### config.mk
export PLATFORM = asap7
export DESIGN_NAME = scaler_h_linear
export DESIGN_NICKNAME = d
export VERILOG_FILES = /design/src/rtl/scaler_h_linear.sv
export SDC_FILE = /design/constraint.sdc
export NUM_CORES = 1
export LEC_CHECK = 0
export BUFFER_PORTS_ARGS = -buffer_cell BUFx2_ASAP7_75t_R
export CAP_MARGIN = 0
export CORE_MARGIN = 1
export CORE_UTILIZATION = 60
export CORNER = BC
export DETAILED_ROUTE_END_ITERATION = 12
export GPL_TIMING_DRIVEN = 0
export PLACE_DENSITY_LB_ADDON = 0.2
export SKIP_LAST_GASP = 1
export SLEW_MARGIN = 20
export SYNTH_ARGS = -nofsm -noshare
export SYNTH_HDL_FRONTEND = slang
export SYNTH_SLANG_ARGS = --single-unit
### constraint.sdc
# times in ps, capacitances in fF
create_clock -name clk -period 1860 [get_ports clk]
set_clock_uncertainty 20 [all_clocks]
set_input_delay 186 -clock clk [delete_from_list [all_inputs] [get_ports clk]]
set_output_delay 186 -clock clk [all_outputs]
set_load 10 [all_outputs]
### src/rtl/scaler_h_linear.sv
// Horizontal 2-tap linear resampler: a per-line position accumulator walks a
// two-pixel input window and feeds a 2-stage multiply / round pipeline.
module scaler_h_linear #(
  parameter int LINE_STEP   = 128,
  parameter int PIXEL_WIDTH = 8,
  parameter int LINE_SIZE_W = 16
) (
  input  logic                   clk,
  input  logic                   rst_n,
  input  logic [LINE_SIZE_W-1:0] line_in_size,
  input  logic [15:0]            scale_step,
  input  logic [PIXEL_WIDTH-1:0] di_i,
  input  logic                   de_i,
  input  logic                   hs_i,
  input  logic                   vs_i,
  output logic [PIXEL_WIDTH-1:0] do_o,
  output logic                   de_o,
  output logic                   hs_o,
  output logic                   vs_o,
  output logic                   err_o,
  output logic [1:0]             state_o
);
  localparam int K     = $clog2(LINE_STEP);
  localparam int PW    = PIXEL_WIDTH;
  localparam int NW    = LINE_SIZE_W + 1;  // n counts up to line_in_size+1
  localparam int POS_W = NW + K;           // headroom for pos past the last output
  localparam int MW    = PW + K + 1;
  localparam logic [K:0]    COEF_ONE = (K+1)'(LINE_STEP);
  localparam logic [MW-1:0] ROUND    = MW'(LINE_STEP / 2);

  typedef enum logic [1:0] {IDLE = 2'd0, RUN = 2'd1, FLUSH = 2'd2} state_t;

  state_t                 state_q, state_d;
  logic [NW-1:0]          n_q, n_d;
  logic [POS_W-1:0]       pos_q, pos_d;
  logic [PW-1:0]          p0_q, p0_d, p1_q, p1_d;
  logic [LINE_SIZE_W-1:0] size_q, size_d;
  logic [15:0]            step_q, step_d;
  logic                   err_q, err_d, hs_pend_q, hs_pend_d, vs_pend_q, vs_pend_d;
  logic                   v1_q, v1_d, hs1_q, hs1_d, vs1_q, vs1_d;
  logic [MW-1:0]          m0_q, m0_d, m1_q, m1_d;
  logic [PW-1:0]          do_q, do_d;
  logic                   de_q, de_d, hso_q, hso_d, vso_q, vso_d;

  logic [NW-1:0]          idx, idx_after, size_x;
  logic [K-1:0]           frac;
  logic [POS_W-1:0]       limit, pos_issue;
  logic                   win_ready, issue, accept, overrun, rep;
  logic [PW-1:0]          a_op;
  logic [K:0]             coef0, coef1;

  assign idx    = pos_q[POS_W-1:K];
  assign frac   = pos_q[K-1:0];
  assign size_x = {1'b0, size_q};
  assign limit  = {size_x, {K{1'b0}}};

  always_comb begin
    state_d   = state_q;
    n_d       = n_q;
    p0_d      = p0_q;
    p1_d      = p1_q;
    size_d    = size_q;
    step_d    = step_q;
    err_d     = err_q & ~vs_i;
    hs_pend_d = hs_pend_q;
    vs_pend_d = vs_pend_q | vs_i;
    issue     = 1'b0;
    rep       = 1'b0;
    win_ready = (n_q == idx + NW'(2));

    case (state_q)
      RUN: begin
        issue = win_ready;
        if (n_q == size_x + NW'(1)) state_d = FLUSH;
      end
      FLUSH: begin
        // Past the last input pixel the right tap replicates the edge pixel.
        rep   = !win_ready;
        issue = (win_ready || idx == size_x) && (pos_q <= limit);
        if (pos_q > limit) state_d = IDLE;
      end
      default: ;
    endcase

    pos_issue = pos_q;
    if (issue) begin
      pos_issue = pos_q + POS_W'(step_q);
      hs_pend_d = 1'b0;
      vs_pend_d = vs_i;
    end
    idx_after = pos_issue[POS_W-1:K];

    // A new pixel while the current window still owes an output is an overrun:
    // drop the rest of that window and jump pos onto the new window.
    accept  = (state_q == RUN) && de_i && (n_q <= size_x);
    overrun = accept && (n_q == idx_after + NW'(2));
    pos_d   = pos_issue;
    if (accept) begin
      n_d  = n_q + NW'(1);
      p0_d = p1_q;
      p1_d = di_i;
    end
    if (overrun) begin
      err_d = 1'b1;
      pos_d = {n_q - NW'(1), {K{1'b0}}};
    end

    a_op  = rep ? p1_q : p0_q;
    coef1 = {1'b0, frac};
    coef0 = COEF_ONE - coef1;
    m0_d  = MW'(a_op) * MW'(coef0);
    m1_d  = MW'(p1_q) * MW'(coef1);
    v1_d  = issue;
    hs1_d = issue & hs_pend_q;
    vs1_d = issue & vs_pend_q;
    de_d  = v1_q;
    hso_d = hs1_q;
    vso_d = vs1_q;
    do_d  = v1_q ? PW'((m0_q + m1_q + ROUND) >> K) : do_q;

    if (hs_i) begin
      state_d   = (scale_step == 16'd0) ? IDLE : RUN;
      n_d       = '0;
      pos_d     = '0;
      size_d    = line_in_size;
      step_d    = scale_step;
      hs_pend_d = 1'b1;
      vs_pend_d = vs_pend_q | vs_i;
      err_d     = (err_q & ~vs_i) | (scale_step == 16'd0);
      v1_d      = 1'b0;
      hs1_d     = 1'b0;
      vs1_d     = 1'b0;
      de_d      = 1'b0;
      hso_d     = 1'b0;
      vso_d     = 1'b0;
    end
  end

  always_ff @(posedge clk or negedge rst_n) begin
    if (!rst_n) begin
      state_q   <= IDLE;
      n_q       <= '0;
      pos_q     <= '0;
      p0_q      <= '0;
      p1_q      <= '0;
      size_q    <= '0;
      step_q    <= '0;
      err_q     <= 1'b0;
      hs_pend_q <= 1'b0;
      vs_pend_q <= 1'b0;
      v1_q      <= 1'b0;
      hs1_q     <= 1'b0;
      vs1_q     <= 1'b0;
      m0_q      <= '0;
      m1_q      <= '0;
      do_q      <= '0;
      de_q      <= 1'b0;
      hso_q     <= 1'b0;
      vso_q     <= 1'b0;
    end else begin
      state_q   <= state_d;
      n_q       <= n_d;
      pos_q     <= pos_d;
      p0_q      <= p0_d;
      p1_q      <= p1_d;
      size_q    <= size_d;
      step_q    <= step_d;
      err_q     <= err_d;
      hs_pend_q <= hs_pend_d;
      vs_pend_q <= vs_pend_d;
      v1_q      <= v1_d;
      hs1_q     <= hs1_d;
      vs1_q     <= vs1_d;
      m0_q      <= m0_d;
      m1_q      <= m1_d;
      do_q      <= do_d;
      de_q      <= de_d;
      hso_q     <= hso_d;
      vso_q     <= vso_d;
    end
  end

  assign do_o    = do_q;
  assign de_o    = de_q;
  assign hs_o    = hso_q;
  assign vs_o    = vso_q;
  assign err_o   = err_q;
  assign state_o = state_q;
endmodule
==> run summary, run 1 <==
The run finished with clean final reports. Top metal layer carrying routed signals: M5. Counting every sink on the clock net gives 138. The static leakage was 146 nW. The number of placement rows came out at 68. Leading register cell type out of synthesis: DFFASRHQNx1_ASAP7_75t_R.

The logs give 209 sq um for the area of the mapped netlist and 0 ps for the post-route setup TNS. A synthesized cell averages 0.128 sq um. Of the cells placed in the final design, the portion with a size suffix greater than 1 is 39.0%.

The worst hold path depth was 1. Buffers inserted to repair hold after CTS numbered 0. The die height was 20.6 um. The final cycle utilization of the critical path is 44.8%, and the core area is 341 sq um.

The run gives 1897 ps as the endpoint required time on the critical path. The worst register-to-register path begins at pos_q[8]$_DFF_PN0_. The clock passes through at most 2 buffers. The arrival time of the worst setup path is 870 ps.

The run gives 0 as the number of pins exceeding their max-slew limit in the final report. The HPWL after detailed placement is 3470 um. The endpoint of the worst hold path was vs_o$_DFF_PN0_. The clock tree root driver cell was BUFx4_ASAP7_75t_R. Total count of hold-check failures in the final report: 0.

The endpoint identified for the worst register-to-register timing path is m0_q[14]$_DFF_PN0_. Number of antenna cells inserted: 0. The via count of the first global-routing pass was 13600. The later pin in the worst-skew pair is clocked with a latency of 65 ps. The minimum setup slack among reg-to-reg paths was 1027 ps. TritonCTS built the clock tree. By area the synthesized netlist is led by DFFASRHQNx1_ASAP7_75t_R, XNOR2x2_ASAP7_75t_R, NOR2x1_ASAP7_75t_R. The growth of design area from synthesis to finish came out at 10.1%.

The routed design uses 374 um of M4 wire. The tools report the peak supply drop as 0.746 mV. The power density relative to cell area came out at 1440 nW/um^2. The via count was 14700; the starting utilization of the core area was 61.1%. The detail route stage leaves a number of antenna-violating nets equal to 0.

The maximum number of pins on one net before global-route repair is 59, and the count of port buffers added during placement is 57. For the total DRC errors in the routed layout, the log shows 0. The count of TritonRoute iterations in the first routing pass came out at 4. Routability-driven placement finished with a final weighted congestion of 0.611.

The overflow left after global routing came out at 0. By count the netlist is led by INVx1_ASAP7_75t_R, NOR2x1_ASAP7_75t_R, XNOR2x2_ASAP7_75t_R. The first routing iteration left 289 violations.

After synthesis, the largest area contributor takes up 25.1% of total cell area. The detailed router put a total of 1420 um of wire on M2. The pin slew with the least headroom to its limit is 114 ps, and the first-pass GRT wire length is 6830 um.

Measured on the finished design, the core utilization comes to 67.3%. In this run the most critical hold path is launched from vs1_q$_DFF_PN0_. For this run, the post-layout net count is 1953. Counting the fill cells in the layout gives 1861. The run gives 4320 um as the detailed-route wire length. The category of the worst setup path launch point was a register. Across all hold checks on the routed design, the worst slack comes to 14.3 ps.

Across every metal layer, demand over resource in global routing totals 12.4%. Setup violations remaining at the end of the flow were counted as 0. The worst path buffer plus inverter count was 10.

The type of the worst min-delay path was register to register. From left edge to right edge, the die measures 20.6 um. Maximum clock frequency: 1200 MHz. STA classifies the critical path endpoint as a register. Broken down by cell family, the worst path's largest delay share belongs to adder cells. Buffers inserted during clock tree synthesis total 17.

The classification of the worst setup path was register to register. The logs give 1628 for the count of mapped cells out of synthesis and 2450 um for the total length of routed M3 wires. The worst pin sits at a relative slew slack of 64.2%. Pin placement for this block handled 59 I/O pins. For this run, the slowest stage of the critical path takes 47 ps. The largest individual stage delay along the critical path comes from the cell FAx1_ASAP7_75t_R. The die footprint came out at 426 sq um. The cell type with the highest aggregate area in the netlist is DFFASRHQNx1_ASAP7_75t_R. The async set-reset flop share out of synthesis was 100%; the number of warnings printed during yosys synthesis was 1. The number of setup buffers added after CTS is 0. The most repeated library cell on the critical path was FAx1_ASAP7_75t_R. Using the TritonRoute via totals, the vias-per-cell ratio works out to 7.35.

After clock tree synthesis, the repair step resized 0 gates. Setup repair after global routing left no endpoint under its margin. Synthesis instantiated 43 different standard cells from the library. The share of the Yosys chip area taken by registers is 25.1%.

The clock period minus final worst setup slack is 833 ps, and the number of register bits inferred by synthesis is 138. Logic depth of the worst register-to-register path: 34. The clock-pin slew of the registers on the worst-case setup and hold paths is 13 ps, and the number of max-cap violations is 0.

The clock tree synthesis step divided the H-tree into 4 levels. Dividing the detail-routed wire length by the instance count gives 2.17 um. Yosys instantiated no cell more often than INVx1_ASAP7_75t_R. Of all nets on the critical path, the largest fanout is 10.
## cells in the final DEF (no fill, tap or decap), types with 12 or more instances in the layout
cell	instances
INVx1_ASAP7_75t_R	201
NOR2x1_ASAP7_75t_R	179
XNOR2x2_ASAP7_75t_R	159
BUFx2_ASAP7_75t_R	153
DFFASRHQNx1_ASAP7_75t_R	138
TIEHIx1_ASAP7_75t_R	138
AO21x1_ASAP7_75t_R	97
OA21x2_ASAP7_75t_R	89
AND2x2_ASAP7_75t_R	74
FAx1_ASAP7_75t_R	65
OR2x2_ASAP7_75t_R	56
AND3x1_ASAP7_75t_R	55
XOR2x2_ASAP7_75t_R	54
MAJx2_ASAP7_75t_R	49
NAND2x1_ASAP7_75t_R	41
OR3x1_ASAP7_75t_R	38
OA211x2_ASAP7_75t_R	27
OR4x1_ASAP7_75t_R	26
AND4x1_ASAP7_75t_R	24
OAI21x1_ASAP7_75t_R	23
AOI21x1_ASAP7_75t_R	23
BUFx10_ASAP7_75t_R	16
AOI22x1_ASAP7_75t_R	12
## layout make-up
cell class                 instances  area, sq um  share of cell area [%]
clock buffer                      18         3.60                    1.57
sequential                       138         52.3                    22.8
clock inverter                    14         2.58                    1.12
tie                              138         6.04                    2.63
timing repair buffer              59         4.83                    2.10
multi-input combinational       1183          139                    60.6
tap                              136         3.97                    1.73
inverter                         201         8.79                    3.83
buffer                           105         8.24                    3.59
## logic make-up (layout without fill, tap and decap cells)
| kind of cell | Yosys count | after routing | share of synthesized area (%) |
|---|---|---|---|
| flops | 138 | 138 | 25.1 |
| compound gates | 325 | 325 | 17.3 |
| simple gates | 526 | 526 | 23.1 |
| fa+ha+maj | 114 | 114 | 9.45 |
| xor+xnor | 218 | 218 | 16.8 |
| other cells | 1 | 138 | 0.0210 |
| buf+inv | 306 | 397 | 8.17 |
## report_power, final
group / internal [W] / total, W / switching [W]
registers: 0.0000858 / 0.0000932 / 0.00000741
clock network: 0.0000608 / 0.000117 / 0.0000565
logic: 0.0000573 / 0.000120 / 0.0000629
## flip-flops by register name, indices dropped and copies added (netlist names), 2 cells and up
register and flops:
p1_q 8, do_o 8, size_q 16, state_o 2, p0_q 8, m0_q 15
step_q 16, pos_q 24, m1_q 15, n_q 17
## metal layers
metal,vias up,GRT usage [%]
M7,-,0
M6,0,0
M5,0,2.01
M4,75,2.31
M3,764,29.2
M2,8317,25.9
M1,5495,-
## worst register-to-register path: cells and delay by family (launching register included)
family          cells  stage delay (ps)
fa+ha+maj          10              251
compound gates      4               75
flops               1               43
simple gates        8              199
buf+inv            10              189
xor+xnor            2               50
## how the worst max path moves through the flow
stage | slack [ps] | depth (start not counted) | start | to
after detailed placement | 1033 | 34 | pos_q[8]$_DFF_PN0_ | m0_q[14]$_DFF_PN0_
after floorplan | 1089 | 34 | pos_q[8]$_DFF_PN0_ | m0_q[14]$_DFF_PN0_
after CTS | 1027 | 34 | pos_q[8]$_DFF_PN0_ | m0_q[14]$_DFF_PN0_
final | 1027 | 34 | pos_q[8]$_DFF_PN0_ | m0_q[14]$_DFF_PN0_
after global routing | 999 | 34 | pos_q[8]$_DFF_PN0_ | m0_q[14]$_DFF_PN0_
after global placement | 1037 | 34 | pos_q[8]$_DFF_PN0_ | m0_q[14]$_DFF_PN0_
## metrics by stage
step                      instances  setup WS, ps  power [W]  area, sq um
final                          1992          1027   0.000331          229
after global routing           1992           999   0.000341          229
after CTS                      1992          1027   0.000332          229
after detailed placement       1960          1033   0.000215          223
after global placement         1958          1037   0.000213          223
after floorplan                1765          1089   0.000198          215
No activity file was read; power rests on OpenSTA's default activity.
==> run 2, diff against run 1 <==
--- a/config.mk
+++ b/config.mk
@@ -8,7 +8,7 @@
 export BUFFER_PORTS_ARGS = -buffer_cell BUFx2_ASAP7_75t_R
 export CAP_MARGIN = 0
 export CORE_MARGIN = 1
-export CORE_UTILIZATION = 60
+export CORE_UTILIZATION = 57
 export CORNER = BC
 export DETAILED_ROUTE_END_ITERATION = 12
 export GPL_TIMING_DRIVEN = 0
==> constraint.sdc (replaced) <==
# times in ps, capacitances in fF
create_clock -name clk -period 710 [get_ports clk]
set_clock_uncertainty 20 [all_clocks]
set_input_delay 71 -clock clk [delete_from_list [all_inputs] [get_ports clk]]
set_output_delay 71 -clock clk [all_outputs]
set_load 10 [all_outputs]
==> run summary, run 2 (same netlist as run 1, synthesis figures left out) <==
For the global-route usage over all layers, the log shows 12.1% (was 12.4%). The run gives -43 ps (was 1027 ps) as the minimum setup slack among reg-to-reg paths. The final cycle utilization of the critical path is 106% (was 44.8%). Most repeated library cell on the critical path: FAx1_ASAP7_75t_R (unchanged).

The run gives 0 (unchanged) as the remaining number of nets flagged by the antenna check after routing. Static leakage: 154 nW (was 146 nW). Peak supply drop: 2.05 mV (was 0.746 mV). The final reports fail on setup timing. The via count was 14900 (was 14700); the relative slew slack was 62.3% (was 64.2%).

The type of destination of the critical path was a register (unchanged). Type of the worst min-delay path: primary input to async pin (was register to register). The placed cell area was 224 sq um (was 223 sq um); the highest net fanout along the worst path was 9 (was 10). The count of port buffers added during placement works out to 57 (unchanged).

The run gives 0 (unchanged) as the total DRC errors in the routed layout. The run gives 0.000331 W (was 0.000127 W) as the total net switching power. The maximum clock frequency was 1330 MHz (was 1200 MHz); the detailed router's first-iteration violation count was 353 (was 289). The post-route setup TNS came out at -112 ps (was 0 ps). The flow ran to the end, but the final reports show violations. The source of the worst register-to-register timing path is n_q[4]$_DFFE_PN0P_ (was pos_q[8]$_DFF_PN0_).

Setup repair after global routing could not meet its margin everywhere. Highest cell delay on the worst timing path: 46 ps (was 47 ps). The detailed placement HPWL was 3530 um (was 3470 um); the final standard cell area without fillers was 235 sq um (was 229 sq um). The clock period minus final worst setup slack is 753 ps (was 833 ps), and the maximum clock path buffer count is 2 (unchanged).

The logic depth of the worst register-to-register path came out at 33 (was 34). The clock latency on the worst-skew pair is 65 ps (about the same). The logs give 0.000548 W (was 0.000204 W) for the internal power summed over all cells and 792 ps (was 870 ps) for the arrival time of the worst setup path.

The tools report the clock tree root driver cell as BUFx4_ASAP7_75t_R (unchanged). Fraction of final layout cells with drive strength greater than 1: 41.3% (was 39.0%). The via count normalized by instance count is 7.24 (was 7.35).

The relative contribution of the clock network to total power is 35.1% (was 35.5%). The tools report the number of placed cells counting well taps as 1964 (was 1960). The tools report the starting utilization of the core area as 57.9% (was 61.1%).

The width of the die is 21.1 um (was 20.6 um). First-pass GRT wire length: 7000 um (was 6830 um). Register name with the most flops: pos_q (unchanged). The run gives -42.8 ps (was 1027 ps) as the final critical-path setup slack. The routability congestion estimate from global placement was 0.597 (was 0.611); the clock-pin slew of the registers on the worst-case setup and hold paths was 15 ps (was 13 ps).

The number of max-cap violations came out at 0 (unchanged). The tools report the count of pins on the block boundary as 59 (unchanged). Highest-count cells in the layout ignoring fill and taps: INVx1_ASAP7_75t_R, NOR2x1_ASAP7_75t_R, BUFx2_ASAP7_75t_R (was INVx1_ASAP7_75t_R, NOR2x1_ASAP7_75t_R, XNOR2x2_ASAP7_75t_R). The tools report the core area as 360 sq um (was 341 sq um). The TritonCTS buffer count was 17 (unchanged). The final non-filler cell total came out at 2062 (was 1992). The run gives 14000 (was 13600) as the via count of the first global-routing pass. The most common cell after layout, fill and taps aside was INVx1_ASAP7_75t_R (unchanged). The detailed-route wire length was 4470 um (was 4320 um); the pin slew with the least headroom to its limit was 121 ps (was 114 ps).

The final net count is 2019 (was 1953). The number of antenna cells inserted was 0 (unchanged). Classification of the worst setup path: register to register (unchanged). For the count of TritonRoute iterations in the first routing pass, the log shows 4 (unchanged).

The growth of design area from synthesis to finish was 12.8% (was 10.1%); the sequential share of power was 27.8% (was 28.2%). Die height: 21.1 um (was 20.6 um). Regs by FF count: pos_q: 24 flops, n_q: 17 flops (unchanged). The flip-flop count of the largest register after layout was 24 (unchanged).

Post-placement worst setup slack: -75.2 ps (was 1033 ps). For the maximum number of pins on one net before global-route repair, the log shows 57 (was 59). The tools report the H-tree depth as 4 (unchanged). The proportion of total power due to net switching came out at 37.6% (was 38.3%).

The total count of hold-check failures in the final report was 0 (unchanged). Category of the worst setup path launch point: a register (unchanged). The setup-violating endpoint count in the final report came out at 4 (was 0).

TritonCTS built the clock tree. Library cell contributing the largest single delay on the critical path: FAx1_ASAP7_75t_R (unchanged). The number of pins exceeding their max-slew limit in the final report is 0 (unchanged), and the minimum hold slack is 6.08 ps (was 14.3 ps). The logs give 37.1% (was 36.4%) for the relative contribution of combinational cells to total power and 138 (unchanged) for the clock sink count. The endpoint required time on the critical path is 749 ps (was 1897 ps), and the routed wire length per instance is 2.17 um (about the same). The power density relative to cell area came out at 3740 nW/um^2 (was 1440 nW/um^2). The number of placement rows is 70 (was 68). The overflow left after global routing was 0 (unchanged); the die footprint was 446 sq um (was 426 sq um). Destination of the worst register-to-register timing path: m0_q[14]$_DFF_PN0_ (unchanged).
==> run 2: per-layer routing <==
layer	track usage (%)	part of all wire, %	up-vias	wire length (um)
M7	0	0	-	0
M6	0	0	0	0
M5	2.94	2.9	2	130
M4	2.04	7.4	94	330
M3	28.3	56	716	2520
M2	25.1	33	8490	1490
M1	-	-	5625	-
==> run 2: critical path, delay by kind of cell, from the launching register on <==
family,cells,cell delay [ps]
flip-flops,1,40
AO/OA/AOI/OAI,4,72
AND/OR/NAND/NOR,8,161
buffers and inverters,9,133
XOR/XNOR,2,67
adder cells (fa/ha/maj),10,246
==> run 2: metrics by stage <==
step	power (W)	utilization [%]
detailed placement	0.000563	62.1
floorplan	0.000520	-
global placement	0.000559	61.9
CTS	0.000877	65.0
finish	0.000879	65.3
global route	0.000906	65.3
==> run 2: layout make-up <==
class	instances	area [sq um]
flip-flops and latches	138	52.3
clock inverters	12	1.91
well taps	140	4.08
fillers	2003	125
tie cells	138	6.04
multi-input cells	1183	139
plain buffers	103	8.49
repair buffers	127	10.4
inverters	201	8.79
clock buffers	20	3.85
==> run 2: power groups by stage <==
stage               clock network (W)  logic (W)  registers (W)
floorplan                           0   0.000273       0.000246
global placement                    0   0.000310       0.000250
detailed placement                  0   0.000314       0.000249
CTS                          0.000311   0.000322       0.000245
global route                 0.000322   0.000338       0.000246
finish                       0.000309   0.000326       0.000244
==> run 2: worst max-delay path by stage <==
stage	start	endpoint	slack, ps
3_3_place_gp	pos_q[8]$_DFF_PN0_	m0_q[14]$_DFF_PN0_	-72
6_report	n_q[4]$_DFFE_PN0P_	m0_q[14]$_DFF_PN0_	-43
4_1_cts	pos_q[8]$_DFF_PN0_	m0_q[14]$_DFF_PN0_	-37
5_1_grt	pos_q[8]$_DFF_PN0_	m0_q[14]$_DFF_PN0_	-67
2_1_floorplan	pos_q[8]$_DFF_PN0_	m0_q[14]$_DFF_PN0_	-26
3_5_place_dp	pos_q[8]$_DFF_PN0_	m0_q[14]$_DFF_PN0_	-75
==> run 2: repair_timing <==
item | 4_1_cts | 5_1_grt
gates resized for setup | 7 | 8
pin swaps | 17 | 23
endpoints found under the setup margin | 6 | 5
hold endpoints to repair | 54 | 0
setup buffers | 26 | 13
hold buffers | 30 | 0
==> run 3, diff against run 2 <==
--- a/config.mk
+++ b/config.mk
@@ -8,8 +8,9 @@
 export BUFFER_PORTS_ARGS = -buffer_cell BUFx2_ASAP7_75t_R
 export CAP_MARGIN = 0
 export CORE_MARGIN = 1
-export CORE_UTILIZATION = 57
+export CORE_UTILIZATION = 58
 export CORNER = BC
+export CTS_BUF_LIST = BUFx4_ASAP7_75t_R BUFx8_ASAP7_75t_R
 export DETAILED_ROUTE_END_ITERATION = 12
 export GPL_TIMING_DRIVEN = 0
 export PLACE_DENSITY_LB_ADDON = 0.2
==> run summary, run 3 (same netlist as run 1, synthesis figures left out) <==
The run finished, with violations left. Violated checks: setup timing (unchanged). The final standard cell area without fillers was 233 sq um (was 235 sq um). For the sequential share of power, the log shows 29.8% (was 27.8%). The maximum clock frequency is 1340 MHz (was 1330 MHz).

The tools report the clock sink count as 138 (unchanged). The cell type group with the largest total delay on the critical path was adder cells (unchanged). For the layout filler cell count, the log shows 1941 (was 2003).

Maximum clock path buffer count: 2 (unchanged). The detailed-route wire length was 4450 um (was 4470 um). The tools report the source of the worst register-to-register timing path as pos_q[8]$_DFF_PN0_ (was n_q[4]$_DFFE_PN0P_). The tools report the number of max-cap violations as 0 (unchanged).

The detailed placement HPWL was 3530 um (about the same); the final critical-path setup slack was -38.0 ps (was -42.8 ps). The run gives 59 (unchanged) as the count of pins on the block boundary. The register name with the most flops was pos_q (unchanged). The via count of the first global-routing pass was 14000 (about the same); the core area was 352 sq um (was 360 sq um). Relative contribution of the clock network to total power: 30.5% (was 35.1%).

For the total count of hold-check failures in the final report, the log shows 0 (unchanged). The run gives 14900 (about the same) as the via count. For the minimum setup slack among reg-to-reg paths, the log shows -38 ps (was -43 ps). The tools report the destination of the worst register-to-register timing path as m0_q[13]$_DFF_PN0_ (was m0_q[14]$_DFF_PN0_). The placed cell area was 224 sq um (about the same); the final net count was 2012 (was 2019). The relative slew slack is 52.0% (was 62.3%), and the routability congestion estimate from global placement is 0.605 (was 0.597). Instance count on the critical path: 33 (unchanged). Overall power consumption: 0.000820 W (was 0.000879 W). The category of the worst setup path launch point is a register (unchanged). TritonCTS built the clock tree. The highest cell delay on the worst timing path was 46 ps (about the same).

The internal power summed over all cells is 0.000505 W (was 0.000548 W), and the worst path buffer plus inverter count is 10 (was 9). The maximum number of pins on one net before global-route repair is 56 (was 57). Regs by FF count: pos_q: 24 flops, n_q: 17 flops (unchanged). Width of the die: 21.0 um (was 21.1 um). The library cell contributing the largest single delay on the critical path is DFFASRHQNx1_ASAP7_75t_R (was FAx1_ASAP7_75t_R). The total net switching power came out at 0.000315 W (was 0.000331 W).

The proportion of total power due to net switching came out at 38.4% (was 37.6%). The routed wire length per instance works out to 2.17 um (about the same). The logs give 3 (was 4) for the setup-violating endpoint count in the final report and 69 (was 70) for the number of placement rows. Number of antenna cells inserted: 0 (unchanged). The starting utilization of the core area came out at 59.2% (was 57.9%). Critical path capture point: m0_q[13]$_DFF_PN0_ (was m0_q[14]$_DFF_PN0_). Setup repair after global routing could not meet its margin everywhere. The relative contribution of combinational cells to total power came out at 39.6% (was 37.1%).

The logic depth of the worst register-to-register path came out at 33 (unchanged). The overflow left after global routing was 0 (unchanged); the die height was 21.0 um (was 21.1 um). Most repeated library cell on the critical path: FAx1_ASAP7_75t_R (unchanged). The type of the worst min-delay path is primary input to async pin (unchanged).

The TritonCTS buffer count came out at 17 (unchanged). The final cycle utilization of the critical path works out to 105% (was 106%). The highest net fanout along the worst path was 8 (was 9).

For the count of TritonRoute iterations in the first routing pass, the log shows 4 (unchanged). The classification of the worst setup path is register to register (unchanged). The remaining number of nets flagged by the antenna check after routing is 0 (unchanged), and the total DRC errors in the routed layout is 0 (unchanged). The tools report the type of destination of the critical path as a register (unchanged). The die footprint was 439 sq um (was 446 sq um); the first-pass GRT wire length was 7000 um (about the same).

The startpoint of the most critical setup path is pos_q[8]$_DFF_PN0_ (was n_q[4]$_DFFE_PN0P_). The clock tree root driver cell is BUFx4_ASAP7_75t_R (unchanged). The fraction of final layout cells with drive strength greater than 1 is 41.0% (was 41.3%). The power density relative to cell area was 3520 nW/um^2 (was 3740 nW/um^2).

Growth of design area from synthesis to finish: 11.7% (was 12.8%). Via count normalized by instance count: 7.28 (was 7.24). The endpoint required time on the critical path was 736 ps (was 749 ps); the H-tree depth was 4 (unchanged). Most common cell after layout, fill and taps aside: INVx1_ASAP7_75t_R (unchanged). The run gives 152 nW (was 154 nW) as the static leakage. The arrival time of the worst setup path is 774 ps (was 792 ps), and the global-route usage over all layers is 12.5% (was 12.1%). The detailed router's first-iteration violation count is 337 (was 353). Highest-count cells in the layout ignoring fill and taps: INVx1_ASAP7_75t_R, NOR2x1_ASAP7_75t_R, BUFx2_ASAP7_75t_R (unchanged).

Share of the core filled with cells: 66.2% (was 65.3%). The clock-pin slew of the registers on the worst-case setup and hold paths was 15 ps (about the same). The peak supply drop is 1.73 mV (was 2.05 mV).

The pin slew with the least headroom to its limit is 154 ps (was 121 ps). The flip-flop count of the largest register after layout came out at 24 (unchanged). The clock period minus final worst setup slack is 748 ps (was 753 ps). The number of pins exceeding their max-slew limit in the final report was 0 (unchanged). The clock latency on the worst-skew pair came out at 62 ps (was 65 ps). The count of port buffers added during placement works out to 57 (unchanged).
-- run 3: cell types whose count changed in the layout (fill, tap and decap cells not counted), sizes merged --
cell / delta
BUF: -9
CKINVDC: -3
INV: +5
-- run 3: what timing repair did --
action                     in CTS  in global routing
gates resized for setup         8                  5
hold endpoints to repair       33                  5
hold buffers                   25                  5
setup endpoints to repair       6                  5
setup buffers                  22                  9
pin swaps                      17                 20
-- run 3: final cells by class --
class                           count  area, sq um  share of cell area, %
Buffer                            103         8.47                   3.64
Clock buffer                       18         3.08                   1.32
Clock inverter                     14         1.15                  0.494
Inverter                          201         8.79                   3.77
Multi-Input combinational cell   1183          139                   59.8
Sequential cell                   138         52.3                   22.5
Tap cell                          138         4.02                   1.73
Tie cell                          138         6.04                   2.59
Timing Repair Buffer              120         9.78                   4.20
-- run 3: routing by layer --
metal  wire (um)  vias to the layer above  part of all wire, %  GRT usage (%)
M7             0                        -                    0              0
M6             0                        0                    0              0
M5            97                        0                  2.2           2.34
M4           353                       95                  7.9           2.27
M3          2550                      804                   57           29.9
M2          1450                     8431                   33           25.7
M1             -                     5612                    -              -
-- run 3: worst min path at each step --
stage                               start                endpoint  cells past startpoint
after floorplan           hs1_q$_DFF_PN0_          hs_o$_DFF_PN0_                      1
after global placement    vs1_q$_DFF_PN0_          vs_o$_DFF_PN0_                      1
after detailed placement  hs1_q$_DFF_PN0_          hs_o$_DFF_PN0_                      1
after CTS                         di_i[4]     p1_q[4]$_DFFE_PN0P_                      2
after global routing                rst_n  size_q[11]$_DFFE_PN0P_                      2
final                               rst_n  size_q[11]$_DFFE_PN0P_                      2
-- run 3: worst reg2reg max path: cells and delay by family, from the launching register on --
family,cells,stage delay (ps)
DFF,1,46
AOI/OAI and AO/OA,4,75
adders and majority gates,9,196
and+or+nand+nor,7,167
xor gates and xnor gates,3,73
buffers and inverters,10,158
-- run 3: per-stage QoR --
| stage | worst slack (ps) | hold slack, ps | instances | setup TNS, ps |
|---|---|---|---|---|
| final | -38.0 | 8.45 | 2053 | -90.3 |
| after global routing | -60.0 | 5.93 | 2053 | -183 |
| after floorplan | -26.3 | 12.6 | 1765 | -48.5 |
| after detailed placement | -82.9 | 13.3 | 1962 | -252 |
| after global placement | -72.6 | 13.4 | 1960 | -204 |
| after CTS | -46.6 | 0.0877 | 2041 | -111 |
-- run 3: power groups by stage --
stage / clock (W) / combinational, W / sequential (W)
after global routing: 0.000262 / 0.000337 / 0.000246
after floorplan: 0 / 0.000273 / 0.000246
after CTS: 0.000253 / 0.000323 / 0.000244
after detailed placement: 0 / 0.000314 / 0.000249
after global placement: 0 / 0.000310 / 0.000250
final: 0.000250 / 0.000325 / 0.000244
